--- src/rtl/mc_pkg.sv ---
// Shared encodings for the multi-cycle MIPS control path: opcodes, funct
// codes, FSM states, ALU operations, datapath mux selects and the helpers
// that classify an instruction and derive the per-state control word.
package mc_pkg;

    // Opcode field values
    localparam logic [5:0] OP_RTYPE = 6'h00;
    localparam logic [5:0] OP_J     = 6'h02;
    localparam logic [5:0] OP_JAL   = 6'h03;
    localparam logic [5:0] OP_BEQ   = 6'h04;
    localparam logic [5:0] OP_ADDIU = 6'h09;
    localparam logic [5:0] OP_ORI   = 6'h0D;
    localparam logic [5:0] OP_LUI   = 6'h0F;
    localparam logic [5:0] OP_LW    = 6'h23;
    localparam logic [5:0] OP_SW    = 6'h2B;

    // Funct field values for R-type instructions
    localparam logic [5:0] FN_JR   = 6'h08;
    localparam logic [5:0] FN_ADDU = 6'h21;
    localparam logic [5:0] FN_SUBU = 6'h23;
    localparam logic [5:0] FN_AND  = 6'h24;
    localparam logic [5:0] FN_OR   = 6'h25;
    localparam logic [5:0] FN_SLT  = 6'h2A;

    typedef enum logic [2:0] {
        ST_IDLE   = 3'd0,
        ST_FETCH  = 3'd1,
        ST_DECODE = 3'd2,
        ST_EXEC   = 3'd3,
        ST_MEM    = 3'd4,
        ST_WB     = 3'd5
    } state_t;

    // ALU operation codes
    localparam logic [3:0] ALU_ADD = 4'd0;
    localparam logic [3:0] ALU_SUB = 4'd1;
    localparam logic [3:0] ALU_AND = 4'd2;
    localparam logic [3:0] ALU_OR  = 4'd3;
    localparam logic [3:0] ALU_SLT = 4'd4;

    // Next-PC source
    localparam logic [1:0] PC_SRC_ALU    = 2'd0;
    localparam logic [1:0] PC_SRC_ALUOUT = 2'd1;
    localparam logic [1:0] PC_SRC_JUMP   = 2'd2;
    localparam logic [1:0] PC_SRC_RS     = 2'd3;

    // Register file write address
    localparam logic [1:0] REG_DST_RT = 2'd0;
    localparam logic [1:0] REG_DST_RD = 2'd1;
    localparam logic [1:0] REG_DST_RA = 2'd2;

    // Register file write data
    localparam logic [1:0] WD_ALUOUT = 2'd0;
    localparam logic [1:0] WD_MDR    = 2'd1;
    localparam logic [1:0] WD_PC     = 2'd2;
    localparam logic [1:0] WD_LUI    = 2'd3;

    // ALU B operand
    localparam logic [1:0] ALU_B_RT      = 2'd0;
    localparam logic [1:0] ALU_B_FOUR    = 2'd1;
    localparam logic [1:0] ALU_B_IMM     = 2'd2;
    localparam logic [1:0] ALU_B_IMM_SH2 = 2'd3;

    typedef enum logic [3:0] {
        CLS_R_ALU   = 4'd0,
        CLS_ADDIU   = 4'd1,
        CLS_ORI     = 4'd2,
        CLS_LW      = 4'd3,
        CLS_SW      = 4'd4,
        CLS_BEQ     = 4'd5,
        CLS_J       = 4'd6,
        CLS_JAL     = 4'd7,
        CLS_JR      = 4'd8,
        CLS_LUI     = 4'd9,
        CLS_ILLEGAL = 4'd15
    } iclass_t;

    // Registered (state-decoded) part of the control word. pc_we here only
    // covers the unconditional jumps; fetch and branch writes are added
    // combinationally by the top.
    typedef struct packed {
        logic       mem_req;
        logic       mem_we;
        logic       iord;
        logic       pc_we;
        logic [1:0] pc_src;
        logic       reg_we;
        logic [1:0] reg_dst;
        logic [1:0] wd_sel;
        logic       alu_a_sel;
        logic [1:0] alu_b_sel;
        logic [3:0] alu_ctrl;
        logic       ext_op;
    } ctrl_t;

    // Sort the current instruction into an execution class.
    function automatic iclass_t mc_classify(input logic [5:0] op,
                                            input logic       r_alu_ok,
                                            input logic       r_is_jr);
        iclass_t cls;
        cls = CLS_ILLEGAL;
        case (op)
            OP_RTYPE: begin
                if (r_alu_ok) begin
                    cls = CLS_R_ALU;
                end else if (r_is_jr) begin
                    cls = CLS_JR;
                end else begin
                    cls = CLS_ILLEGAL;
                end
            end
            OP_J:     cls = CLS_J;
            OP_JAL:   cls = CLS_JAL;
            OP_BEQ:   cls = CLS_BEQ;
            OP_ADDIU: cls = CLS_ADDIU;
            OP_ORI:   cls = CLS_ORI;
            OP_LUI:   cls = CLS_LUI;
            OP_LW:    cls = CLS_LW;
            OP_SW:    cls = CLS_SW;
            default:  cls = CLS_ILLEGAL;
        endcase
        return cls;
    endfunction

    // Control word that a state presents for its whole duration.
    function automatic ctrl_t mc_state_ctrl(input state_t     st,
                                            input iclass_t    cls,
                                            input logic [3:0] r_alu_ctrl);
        ctrl_t c;
        c = '0;
        case (st)
            ST_FETCH: begin
                c.mem_req   = 1'b1;
                c.iord      = 1'b0;
                c.alu_a_sel = 1'b0;
                c.alu_b_sel = ALU_B_FOUR;
                c.alu_ctrl  = ALU_ADD;
                c.pc_src    = PC_SRC_ALU;
            end
            ST_DECODE: begin
                c.alu_a_sel = 1'b0;
                c.alu_b_sel = ALU_B_IMM_SH2;
                c.ext_op    = 1'b1;
                c.alu_ctrl  = ALU_ADD;
            end
            ST_EXEC: begin
                case (cls)
                    CLS_R_ALU: begin
                        c.alu_a_sel = 1'b1;
                        c.alu_b_sel = ALU_B_RT;
                        c.alu_ctrl  = r_alu_ctrl;
                    end
                    CLS_ADDIU, CLS_LW, CLS_SW: begin
                        c.alu_a_sel = 1'b1;
                        c.alu_b_sel = ALU_B_IMM;
                        c.ext_op    = 1'b1;
                        c.alu_ctrl  = ALU_ADD;
                    end
                    CLS_ORI: begin
                        c.alu_a_sel = 1'b1;
                        c.alu_b_sel = ALU_B_IMM;
                        c.ext_op    = 1'b0;
                        c.alu_ctrl  = ALU_OR;
                    end
                    CLS_BEQ: begin
                        c.alu_a_sel = 1'b1;
                        c.alu_b_sel = ALU_B_RT;
                        c.alu_ctrl  = ALU_SUB;
                        c.pc_src    = PC_SRC_ALUOUT;
                    end
                    CLS_J: begin
                        c.pc_we  = 1'b1;
                        c.pc_src = PC_SRC_JUMP;
                    end
                    CLS_JAL: begin
                        c.pc_we   = 1'b1;
                        c.pc_src  = PC_SRC_JUMP;
                        c.reg_we  = 1'b1;
                        c.reg_dst = REG_DST_RA;
                        c.wd_sel  = WD_PC;
                    end
                    CLS_JR: begin
                        c.pc_we  = 1'b1;
                        c.pc_src = PC_SRC_RS;
                    end
                    CLS_LUI: begin
                        c.reg_we  = 1'b1;
                        c.reg_dst = REG_DST_RT;
                        c.wd_sel  = WD_LUI;
                    end
                    default: c = '0;
                endcase
            end
            ST_MEM: begin
                c.mem_req = 1'b1;
                c.iord    = 1'b1;
                c.mem_we  = (cls == CLS_SW);
            end
            ST_WB: begin
                case (cls)
                    CLS_R_ALU: begin
                        c.reg_we  = 1'b1;
                        c.reg_dst = REG_DST_RD;
                        c.wd_sel  = WD_ALUOUT;
                    end
                    CLS_ADDIU, CLS_ORI: begin
                        c.reg_we  = 1'b1;
                        c.reg_dst = REG_DST_RT;
                        c.wd_sel  = WD_ALUOUT;
                    end
                    CLS_LW: begin
                        c.reg_we  = 1'b1;
                        c.reg_dst = REG_DST_RT;
                        c.wd_sel  = WD_MDR;
                    end
                    default: c = '0;
                endcase
            end
            default: c = '0;
        endcase
        return c;
    endfunction

endpackage

--- src/rtl/multicycle_ctrl_if.sv ---
// Bundle between the multi-cycle controller and the datapath/memory:
// instruction fields and status in, every enable and select out.
interface multicycle_ctrl_if;
    logic [5:0] op;
    logic [5:0] funct;
    logic       zero;
    logic       mem_ready;

    logic       mem_req;
    logic       mem_we;
    logic       iord;
    logic       ir_we;
    logic       pc_we;
    logic [1:0] pc_src;
    logic       reg_we;
    logic [1:0] reg_dst;
    logic [1:0] wd_sel;
    logic       alu_a_sel;
    logic [1:0] alu_b_sel;
    logic [3:0] alu_ctrl;
    logic       ext_op;
    logic       illegal;
    logic [2:0] state;

    modport master (
        input  op, funct, zero, mem_ready,
        output mem_req, mem_we, iord, ir_we, pc_we, pc_src, reg_we, reg_dst,
               wd_sel, alu_a_sel, alu_b_sel, alu_ctrl, ext_op, illegal, state
    );

    modport slave (
        output op, funct, zero, mem_ready,
        input  mem_req, mem_we, iord, ir_we, pc_we, pc_src, reg_we, reg_dst,
               wd_sel, alu_a_sel, alu_b_sel, alu_ctrl, ext_op, illegal, state
    );
endinterface

--- src/rtl/mc_alu_dec.sv ---
// Combinational R-type funct decoder: ALU operation, whether the funct is a
// supported register-register ALU op, and whether it is jr.
module mc_alu_dec
    import mc_pkg::*;
(
    input  logic [5:0] funct,
    output logic [3:0] alu_ctrl,
    output logic       r_alu_ok,
    output logic       r_is_jr
);

    // Map funct to an ALU operation and legality flags
    always_comb begin
        alu_ctrl = ALU_ADD;
        r_alu_ok = 1'b0;
        r_is_jr  = 1'b0;
        case (funct)
            FN_ADDU: begin alu_ctrl = ALU_ADD; r_alu_ok = 1'b1; end
            FN_SUBU: begin alu_ctrl = ALU_SUB; r_alu_ok = 1'b1; end
            FN_AND:  begin alu_ctrl = ALU_AND; r_alu_ok = 1'b1; end
            FN_OR:   begin alu_ctrl = ALU_OR;  r_alu_ok = 1'b1; end
            FN_SLT:  begin alu_ctrl = ALU_SLT; r_alu_ok = 1'b1; end
            FN_JR:   begin r_is_jr = 1'b1; end
            default: begin alu_ctrl = ALU_ADD; r_alu_ok = 1'b0; end
        endcase
    end

endmodule

--- src/rtl/multicycle_ctrl.sv ---
// Multi-cycle MIPS control FSM. Sequences fetch/decode/execute/memory/
// write-back and shares a single memory port between instruction and data.
// The per-state control word is computed for the next state and registered,
// so it is glitch-free and all-zero under reset. Only the fetch ir_we/pc_we
// pulse, the beq pc_we and the in-DECODE illegal indication depend on inputs
// in the current cycle.
module multicycle_ctrl
    import mc_pkg::*;
(
    input  logic               clk,
    input  logic               rst_n,
    multicycle_ctrl_if.master  bus
);

    state_t     state_q, state_d;
    logic       illegal_q, illegal_d;
    ctrl_t      ctrl_q, ctrl_d;

    logic [3:0] r_alu_ctrl_s;
    logic       r_alu_ok_s;
    logic       r_is_jr_s;
    iclass_t    cls_s;
    logic       ir_we_s;
    logic       pc_we_s;
    logic       illegal_s;

    mc_alu_dec u_alu_dec (
        .funct    (bus.funct),
        .alu_ctrl (r_alu_ctrl_s),
        .r_alu_ok (r_alu_ok_s),
        .r_is_jr  (r_is_jr_s)
    );

    assign cls_s = mc_classify(bus.op, r_alu_ok_s, r_is_jr_s);

    // Next-state, sticky illegal flag and next control word
    always_comb begin
        state_d   = state_q;
        illegal_d = illegal_q;
        case (state_q)
            ST_IDLE: begin
                state_d = ST_FETCH;
            end
            ST_FETCH: begin
                if (bus.mem_ready) begin
                    state_d = ST_DECODE;
                end else begin
                    state_d = ST_FETCH;
                end
            end
            ST_DECODE: begin
                // PC already points past the bad instruction, so just refetch
                if (cls_s == CLS_ILLEGAL) begin
                    illegal_d = 1'b1;
                    state_d   = ST_FETCH;
                end else begin
                    state_d   = ST_EXEC;
                end
            end
            ST_EXEC: begin
                case (cls_s)
                    CLS_R_ALU, CLS_ADDIU, CLS_ORI: state_d = ST_WB;
                    CLS_LW, CLS_SW:                state_d = ST_MEM;
                    default:                       state_d = ST_FETCH;
                endcase
            end
            ST_MEM: begin
                if (!bus.mem_ready) begin
                    state_d = ST_MEM;
                end else if (cls_s == CLS_SW) begin
                    state_d = ST_FETCH;
                end else begin
                    state_d = ST_WB;
                end
            end
            ST_WB: begin
                state_d = ST_FETCH;
            end
            default: begin
                state_d = ST_IDLE;
            end
        endcase
        ctrl_d = mc_state_ctrl(state_d, cls_s, r_alu_ctrl_s);
    end

    // FSM state, sticky illegal flag and registered control word
    always_ff @(posedge clk or negedge rst_n) begin
        if (!rst_n) begin
            state_q   <= ST_IDLE;
            illegal_q <= 1'b0;
            ctrl_q    <= '0;
        end else begin
            state_q   <= state_d;
            illegal_q <= illegal_d;
            ctrl_q    <= ctrl_d;
        end
    end

    // Input-dependent strobes layered on top of the registered control word
    always_comb begin
        ir_we_s   = 1'b0;
        pc_we_s   = ctrl_q.pc_we;
        illegal_s = illegal_q;
        case (state_q)
            ST_FETCH: begin
                ir_we_s = bus.mem_ready;
                pc_we_s = bus.mem_ready;
            end
            ST_DECODE: begin
                illegal_s = illegal_q | (cls_s == CLS_ILLEGAL);
            end
            ST_EXEC: begin
                if (cls_s == CLS_BEQ) begin
                    pc_we_s = bus.zero;
                end else begin
                    pc_we_s = ctrl_q.pc_we;
                end
            end
            default: begin
                ir_we_s = 1'b0;
            end
        endcase
    end

    assign bus.mem_req   = ctrl_q.mem_req;
    assign bus.mem_we    = ctrl_q.mem_we;
    assign bus.iord      = ctrl_q.iord;
    assign bus.ir_we     = ir_we_s;
    assign bus.pc_we     = pc_we_s;
    assign bus.pc_src    = ctrl_q.pc_src;
    assign bus.reg_we    = ctrl_q.reg_we;
    assign bus.reg_dst   = ctrl_q.reg_dst;
    assign bus.wd_sel    = ctrl_q.wd_sel;
    assign bus.alu_a_sel = ctrl_q.alu_a_sel;
    assign bus.alu_b_sel = ctrl_q.alu_b_sel;
    assign bus.alu_ctrl  = ctrl_q.alu_ctrl;
    assign bus.ext_op    = ctrl_q.ext_op;
    assign bus.illegal   = illegal_s;
    assign bus.state     = state_q;

endmodule
--- src/flat_wrapper.sv ---
// flat-port wrapper written by rule: the top's interface ports become plain ports
module multicycle_ctrl_flat import mc_pkg::*;
  (clk, rst_n, bus_op, bus_funct, bus_zero, bus_mem_ready, bus_mem_req, bus_mem_we, bus_iord, bus_ir_we, bus_pc_we, bus_pc_src, bus_reg_we, bus_reg_dst, bus_wd_sel, bus_alu_a_sel, bus_alu_b_sel, bus_alu_ctrl, bus_ext_op, bus_illegal, bus_state);
  multicycle_ctrl_if bus_i ();
  input  logic clk;
  input  logic rst_n;
  input wire logic [$bits(bus_i.op)-1:0] bus_op;
  input wire logic [$bits(bus_i.funct)-1:0] bus_funct;
  input wire logic [$bits(bus_i.zero)-1:0] bus_zero;
  input wire logic [$bits(bus_i.mem_ready)-1:0] bus_mem_ready;
  output wire logic [$bits(bus_i.mem_req)-1:0] bus_mem_req;
  output wire logic [$bits(bus_i.mem_we)-1:0] bus_mem_we;
  output wire logic [$bits(bus_i.iord)-1:0] bus_iord;
  output wire logic [$bits(bus_i.ir_we)-1:0] bus_ir_we;
  output wire logic [$bits(bus_i.pc_we)-1:0] bus_pc_we;
  output wire logic [$bits(bus_i.pc_src)-1:0] bus_pc_src;
  output wire logic [$bits(bus_i.reg_we)-1:0] bus_reg_we;
  output wire logic [$bits(bus_i.reg_dst)-1:0] bus_reg_dst;
  output wire logic [$bits(bus_i.wd_sel)-1:0] bus_wd_sel;
  output wire logic [$bits(bus_i.alu_a_sel)-1:0] bus_alu_a_sel;
  output wire logic [$bits(bus_i.alu_b_sel)-1:0] bus_alu_b_sel;
  output wire logic [$bits(bus_i.alu_ctrl)-1:0] bus_alu_ctrl;
  output wire logic [$bits(bus_i.ext_op)-1:0] bus_ext_op;
  output wire logic [$bits(bus_i.illegal)-1:0] bus_illegal;
  output wire logic [$bits(bus_i.state)-1:0] bus_state;
  assign bus_i.op = bus_op;
  assign bus_i.funct = bus_funct;
  assign bus_i.zero = bus_zero;
  assign bus_i.mem_ready = bus_mem_ready;
  assign bus_mem_req = bus_i.mem_req;
  assign bus_mem_we = bus_i.mem_we;
  assign bus_iord = bus_i.iord;
  assign bus_ir_we = bus_i.ir_we;
  assign bus_pc_we = bus_i.pc_we;
  assign bus_pc_src = bus_i.pc_src;
  assign bus_reg_we = bus_i.reg_we;
  assign bus_reg_dst = bus_i.reg_dst;
  assign bus_wd_sel = bus_i.wd_sel;
  assign bus_alu_a_sel = bus_i.alu_a_sel;
  assign bus_alu_b_sel = bus_i.alu_b_sel;
  assign bus_alu_ctrl = bus_i.alu_ctrl;
  assign bus_ext_op = bus_i.ext_op;
  assign bus_illegal = bus_i.illegal;
  assign bus_state = bus_i.state;
  multicycle_ctrl u_core (.clk(clk), .rst_n(rst_n), .bus(bus_i));
endmodule
--- config.mk ---
export PLATFORM = ihp-sg13g2
export DESIGN_NAME = multicycle_ctrl_flat
export DESIGN_NICKNAME = d
export VERILOG_FILES = /design/src/rtl/mc_pkg.sv /design/src/rtl/multicycle_ctrl_if.sv /design/src/rtl/mc_alu_dec.sv /design/src/rtl/multicycle_ctrl.sv /design/src/flat_wrapper.sv
export SDC_FILE = /design/constraint.sdc
export NUM_CORES = 1
export LEC_CHECK = 0
export ABC_CLOCK_PERIOD_IN_PS = 3100
export BUFFER_PORTS_ARGS = -buffer_cell sg13g2_buf_2
export CORE_MARGIN = 20
export CORE_UTILIZATION = 43
export CTS_BUF_LIST = sg13g2_buf_8
export DETAILED_ROUTE_END_ITERATION = 8
export PLACE_DENSITY = 0.68
export SLEW_MARGIN = 10
export SYNTH_ARGS = -nofsm -noshare
export SYNTH_HDL_FRONTEND = slang
export SYNTH_SLANG_ARGS = --single-unit
--- constraint.sdc ---
create_clock -name clk -period 3.1 [get_ports clk]
set_clock_uncertainty 0.15 [all_clocks]
set_input_delay 0.155 -clock clk [delete_from_list [all_inputs] [get_ports clk]]
set_output_delay 0.155 -clock clk [all_outputs]
set_load 0.01 [all_outputs]
==> results.sh <==
export IMPL_cp_max_fo=8
export IMPL_cap_violations=0
export IMPL_cts_tree="done"
export IMPL_die_area_um2=12900
export IMPL_min_to="u_core.bus.wd_sel[1]"
export IMPL_fp_row_count=18
export IMPL_drv_fanout=0
export IMPL_layout_min_cycle_time_ns=1.60
export IMPL_use_metal4_pct=0
export IMPL_synthDistinctLibCells=35
export IMPL_final_nets=208
export IMPL_peakVddDrop_mv=1.25
export IMPL_place_congestion=0.489
export IMPL_clkLatencyLatePin_ns=0.14
export IMPL_slew_viol_final=0
export IMPL_hold_depth=3
export IMPL_synth_ff_type="dfrbpq_1"
export IMPL_critical_path_class="primary input to primary output"
export IMPL_finalPower_mw=0.661
export IMPL_clk_pin_slew_ns=0.03
export IMPL_drt_initial_drc_count=92
export IMPL_hold_start="bus_op[1]"
export IMPL_synth_seq_cells=21
export IMPL_crit_chain="buf_2 -> buf_1 -> nor4_2 -> nand2_2 -> a221oi_1 -> or3_2 -> nand3_1 -> nand2b_1 -> buf_2"
export IMPL_max_freq_ghz=0.624
export IMPL_postRouteAntennaNets=0
export IMPL_cts_sinks=21
export IMPL_worstSetupStartpoint="bus_op[2]"
export IMPL_hold_violations=0
export IMPL_placed_cells=185
export IMPL_drt_total_wl_mm=4.85
export IMPL_globalRoutemetal3Util_pct=7.87
export IMPL_cts_hold_buf=0
export IMPL_cts_setup_buffers=0
export IMPL_clockBufferDepth=2
export IMPL_postSynthCellCount=146
export IMPL_ctsRootBufferMaster="buf_8"
export IMPL_routedWlPerCell_um=25.1
export IMPL_tightestPinTransition_ns=0.382
export IMPL_critical_path_startpoint_type="primary input"
export IMPL_drive_gt1_share_pct=25.9
export IMPL_multi_input_area_um2=1100
export IMPL_whs_ns=0.0936
export IMPL_numPortBuffers=38
export IMPL_metal2_usage_pct=13.9
export IMPL_dp_hpwl_mm=4.00
export IMPL_critPathSlowestCell="nor4_2"
export IMPL_p_leak_nw=156
export IMPL_worstPathArrival_ns=1.30
export IMPL_end_kind="primary output"
export IMPL_yosysTopAreaCell="dfrbpq_1"
export IMPL_syn_num_nets=162
export IMPL_die_h_um=114
export IMPL_synth_top_area_share_pct=44.1
export IMPL_track_usage_pct=5.26
export IMPL_via_count=1178
export IMPL_nFillCells=291
export IMPL_diodes=0
export IMPL_relSlewSlack_pct=84.7
export IMPL_cpMostUsedCell="buf_2"
export IMPL_synthTopCellsByArea="dfrbpq_1 (44%), nand2b_1 (5.4%), a21oi_1 (4.3%)"
export IMPL_grt_pass1_wl_mm=7.37
export IMPL_max_stage_delay_ns=0.23
export IMPL_area_sequential_um2=1030
export IMPL_crit_required_ns=2.79
export IMPL_r2r_end="u_core.bus.mem_we"
export IMPL_grt_max_degree=9
export IMPL_ioPinCount=40
export IMPL_rrSetupSlack_ns=1.67
export IMPL_tapCellCount=0
export IMPL_place_area_um2=2590
export IMPL_die_w_um=114
export IMPL_hold_path_class="primary input to flop"
export IMPL_synth_area_per_cell_um2=16.0
export IMPL_rr_worst_depth=6
export IMPL_coreArea_um2=5000
export IMPL_cts_buffers=5
export IMPL_pwr_density_cell_nw_per_um2=243
export IMPL_antenna_found_initial=0
export IMPL_status="finished clean"
export IMPL_final_cells=193
export IMPL_initial_core_util_pct=46.7
export IMPL_overflow=0
export IMPL_htreeDepth=2
export IMPL_syn2layout_area_growth_pct=16.7
export IMPL_busiest_layer="Metal2"
export IMPL_r2r_start="u_core.bus.state[2]"
export IMPL_ctsResizeCount=0
export IMPL_design_area_um2=2730
export IMPL_syn_area_um2=2340
export IMPL_ys_seq_area_share_pct=44.1
export IMPL_grt_setup_unrepaired="false"
export IMPL_viasPerCell=6.10
export IMPL_drcViolationCount=0
export IMPL_yosys_warnings=1
export IMPL_first_pass_iters=4
export IMPL_grt_pass1_vias=1193
export IMPL_finalCritPeriodShare_pct=51.7
export IMPL_setup_viol=0
export IMPL_setup_tns_ns=0
==> synthesized netlist by cell type, types with 2 or more instances <==
cell type   n
or4_1       2
dfrbpq_1   21
a21o_1      2
inv_1       9
nand3b_1    6
and2_1      8
nor3_1      4
nor2b_1     3
nor2_1     11
o21ai_1     6
nand2_2     2
or2_1       2
nand4_1     3
nand3_1     5
a221oi_1    4
nor4_1      4
and3_1      2
a21oi_1    11
nand2b_1   14
buf_8       3
xor2_1      2
or3_1       3
nand2_1     7
==> worst max path at each step <==
| stage | cells past startpoint | endpoint |
|---|---|---|
| 5_1_grt | 9 | bus_illegal |
| 3_3_place_gp | 9 | bus_illegal |
| 6_report | 9 | bus_illegal |
| 3_5_place_dp | 9 | bus_illegal |
| 2_1_floorplan | 8 | u_core.bus.mem_req |
| 4_1_cts | 9 | bus_illegal |
==> where the power goes <==
part	internal (mW)	switching, mW
Combinational	0.0352	0.0471
Sequential	0.381	0.00481
Clock	0.122	0.0713
Total	0.538	0.123
==> registers in the layout (all words and copies together) (netlist names), 2 cells and up <==
signal,count
u_core.bus.wd_sel,2
u_core.bus.alu_b_sel,2
u_core.bus.alu_ctrl,3
u_core.bus.reg_dst,2
u_core.bus.pc_src,2
u_core.bus.state,3
==> routing by layer <==
| metal | part of all wire (%) | vias up | wire length, µm |
|---|---|---|---|
| Metal1 | - | 614 | - |
| Metal2 | 55 | 548 | 2690 |
| Metal3 | 43 | 16 | 2090 |
| Metal4 | 1.6 | 0 | 78 |
| Metal5 | 0 | - | 0 |
==> cells by family (layout without fill, tap and decap cells) <==
kind of cell | count (synthesis) | count (layout) | share of synthesized area [%]
xor gates and xnor gates | 2 | 2 | 1.24
and+or+nand+nor | 81 | 81 | 34.4
DFF | 21 | 21 | 44.1
other | 1 | 1 | 0.311
muxes | 1 | 1 | 0.777
buffers and inverters | 16 | 63 | 8.39
AOI/OAI and AO/OA | 24 | 24 | 10.8
==> cell type report <==
type	instances	area share (%)
multi-input cells	108	40.5
clock inverters	3	0.599
repair buffers	46	14.8
inverters	9	1.80
flip-flops and latches	21	37.7
clock buffers	5	4.33
tie cells	1	0.266
==> per-stage QoR <==
stage | utilization, % | worst slack, ns
2_1_floorplan | - | 1.79
3_3_place_gp | 51.9 | 1.46
3_5_place_dp | 51.9 | 1.49
4_1_cts | 54.5 | 1.49
5_1_grt | 54.5 | 1.37
6_report | 54.5 | 1.50
==> layout by cell type (no fill, tap or decap) <==
cell type and n:
a21o_1 2, a21o_2 1, a21oi_1 11, a221oi_1 4
and2_1 8, and3_1 2, and4_1 1, buf_1 8
buf_2 38, buf_8 5, dfrbpq_1 21, inv_1 12
mux2_1 1, nand2_1 7, nand2_2 2, nand2b_1 14
nand3_1 5, nand3b_1 6, nand4_1 3, nor2_1 11
nor2b_1 3, nor2b_2 1, nor3_1 4, nor3_2 1
nor4_1 4, nor4_2 1, o21ai_1 6, or2_1 2
or3_1 3, or3_2 1, or4_1 2, tielo 1
xor2_1 2
==> worst max-delay path, delay by kind of cell <==
kind | cells | cell delay (ns)
AO/OA/AOI/OAI | 1 | 0.16
buffers and inverters | 3 | 0.29
AND/OR/NAND/NOR | 5 | 0.70
Power figures use the tool's default switching activity.
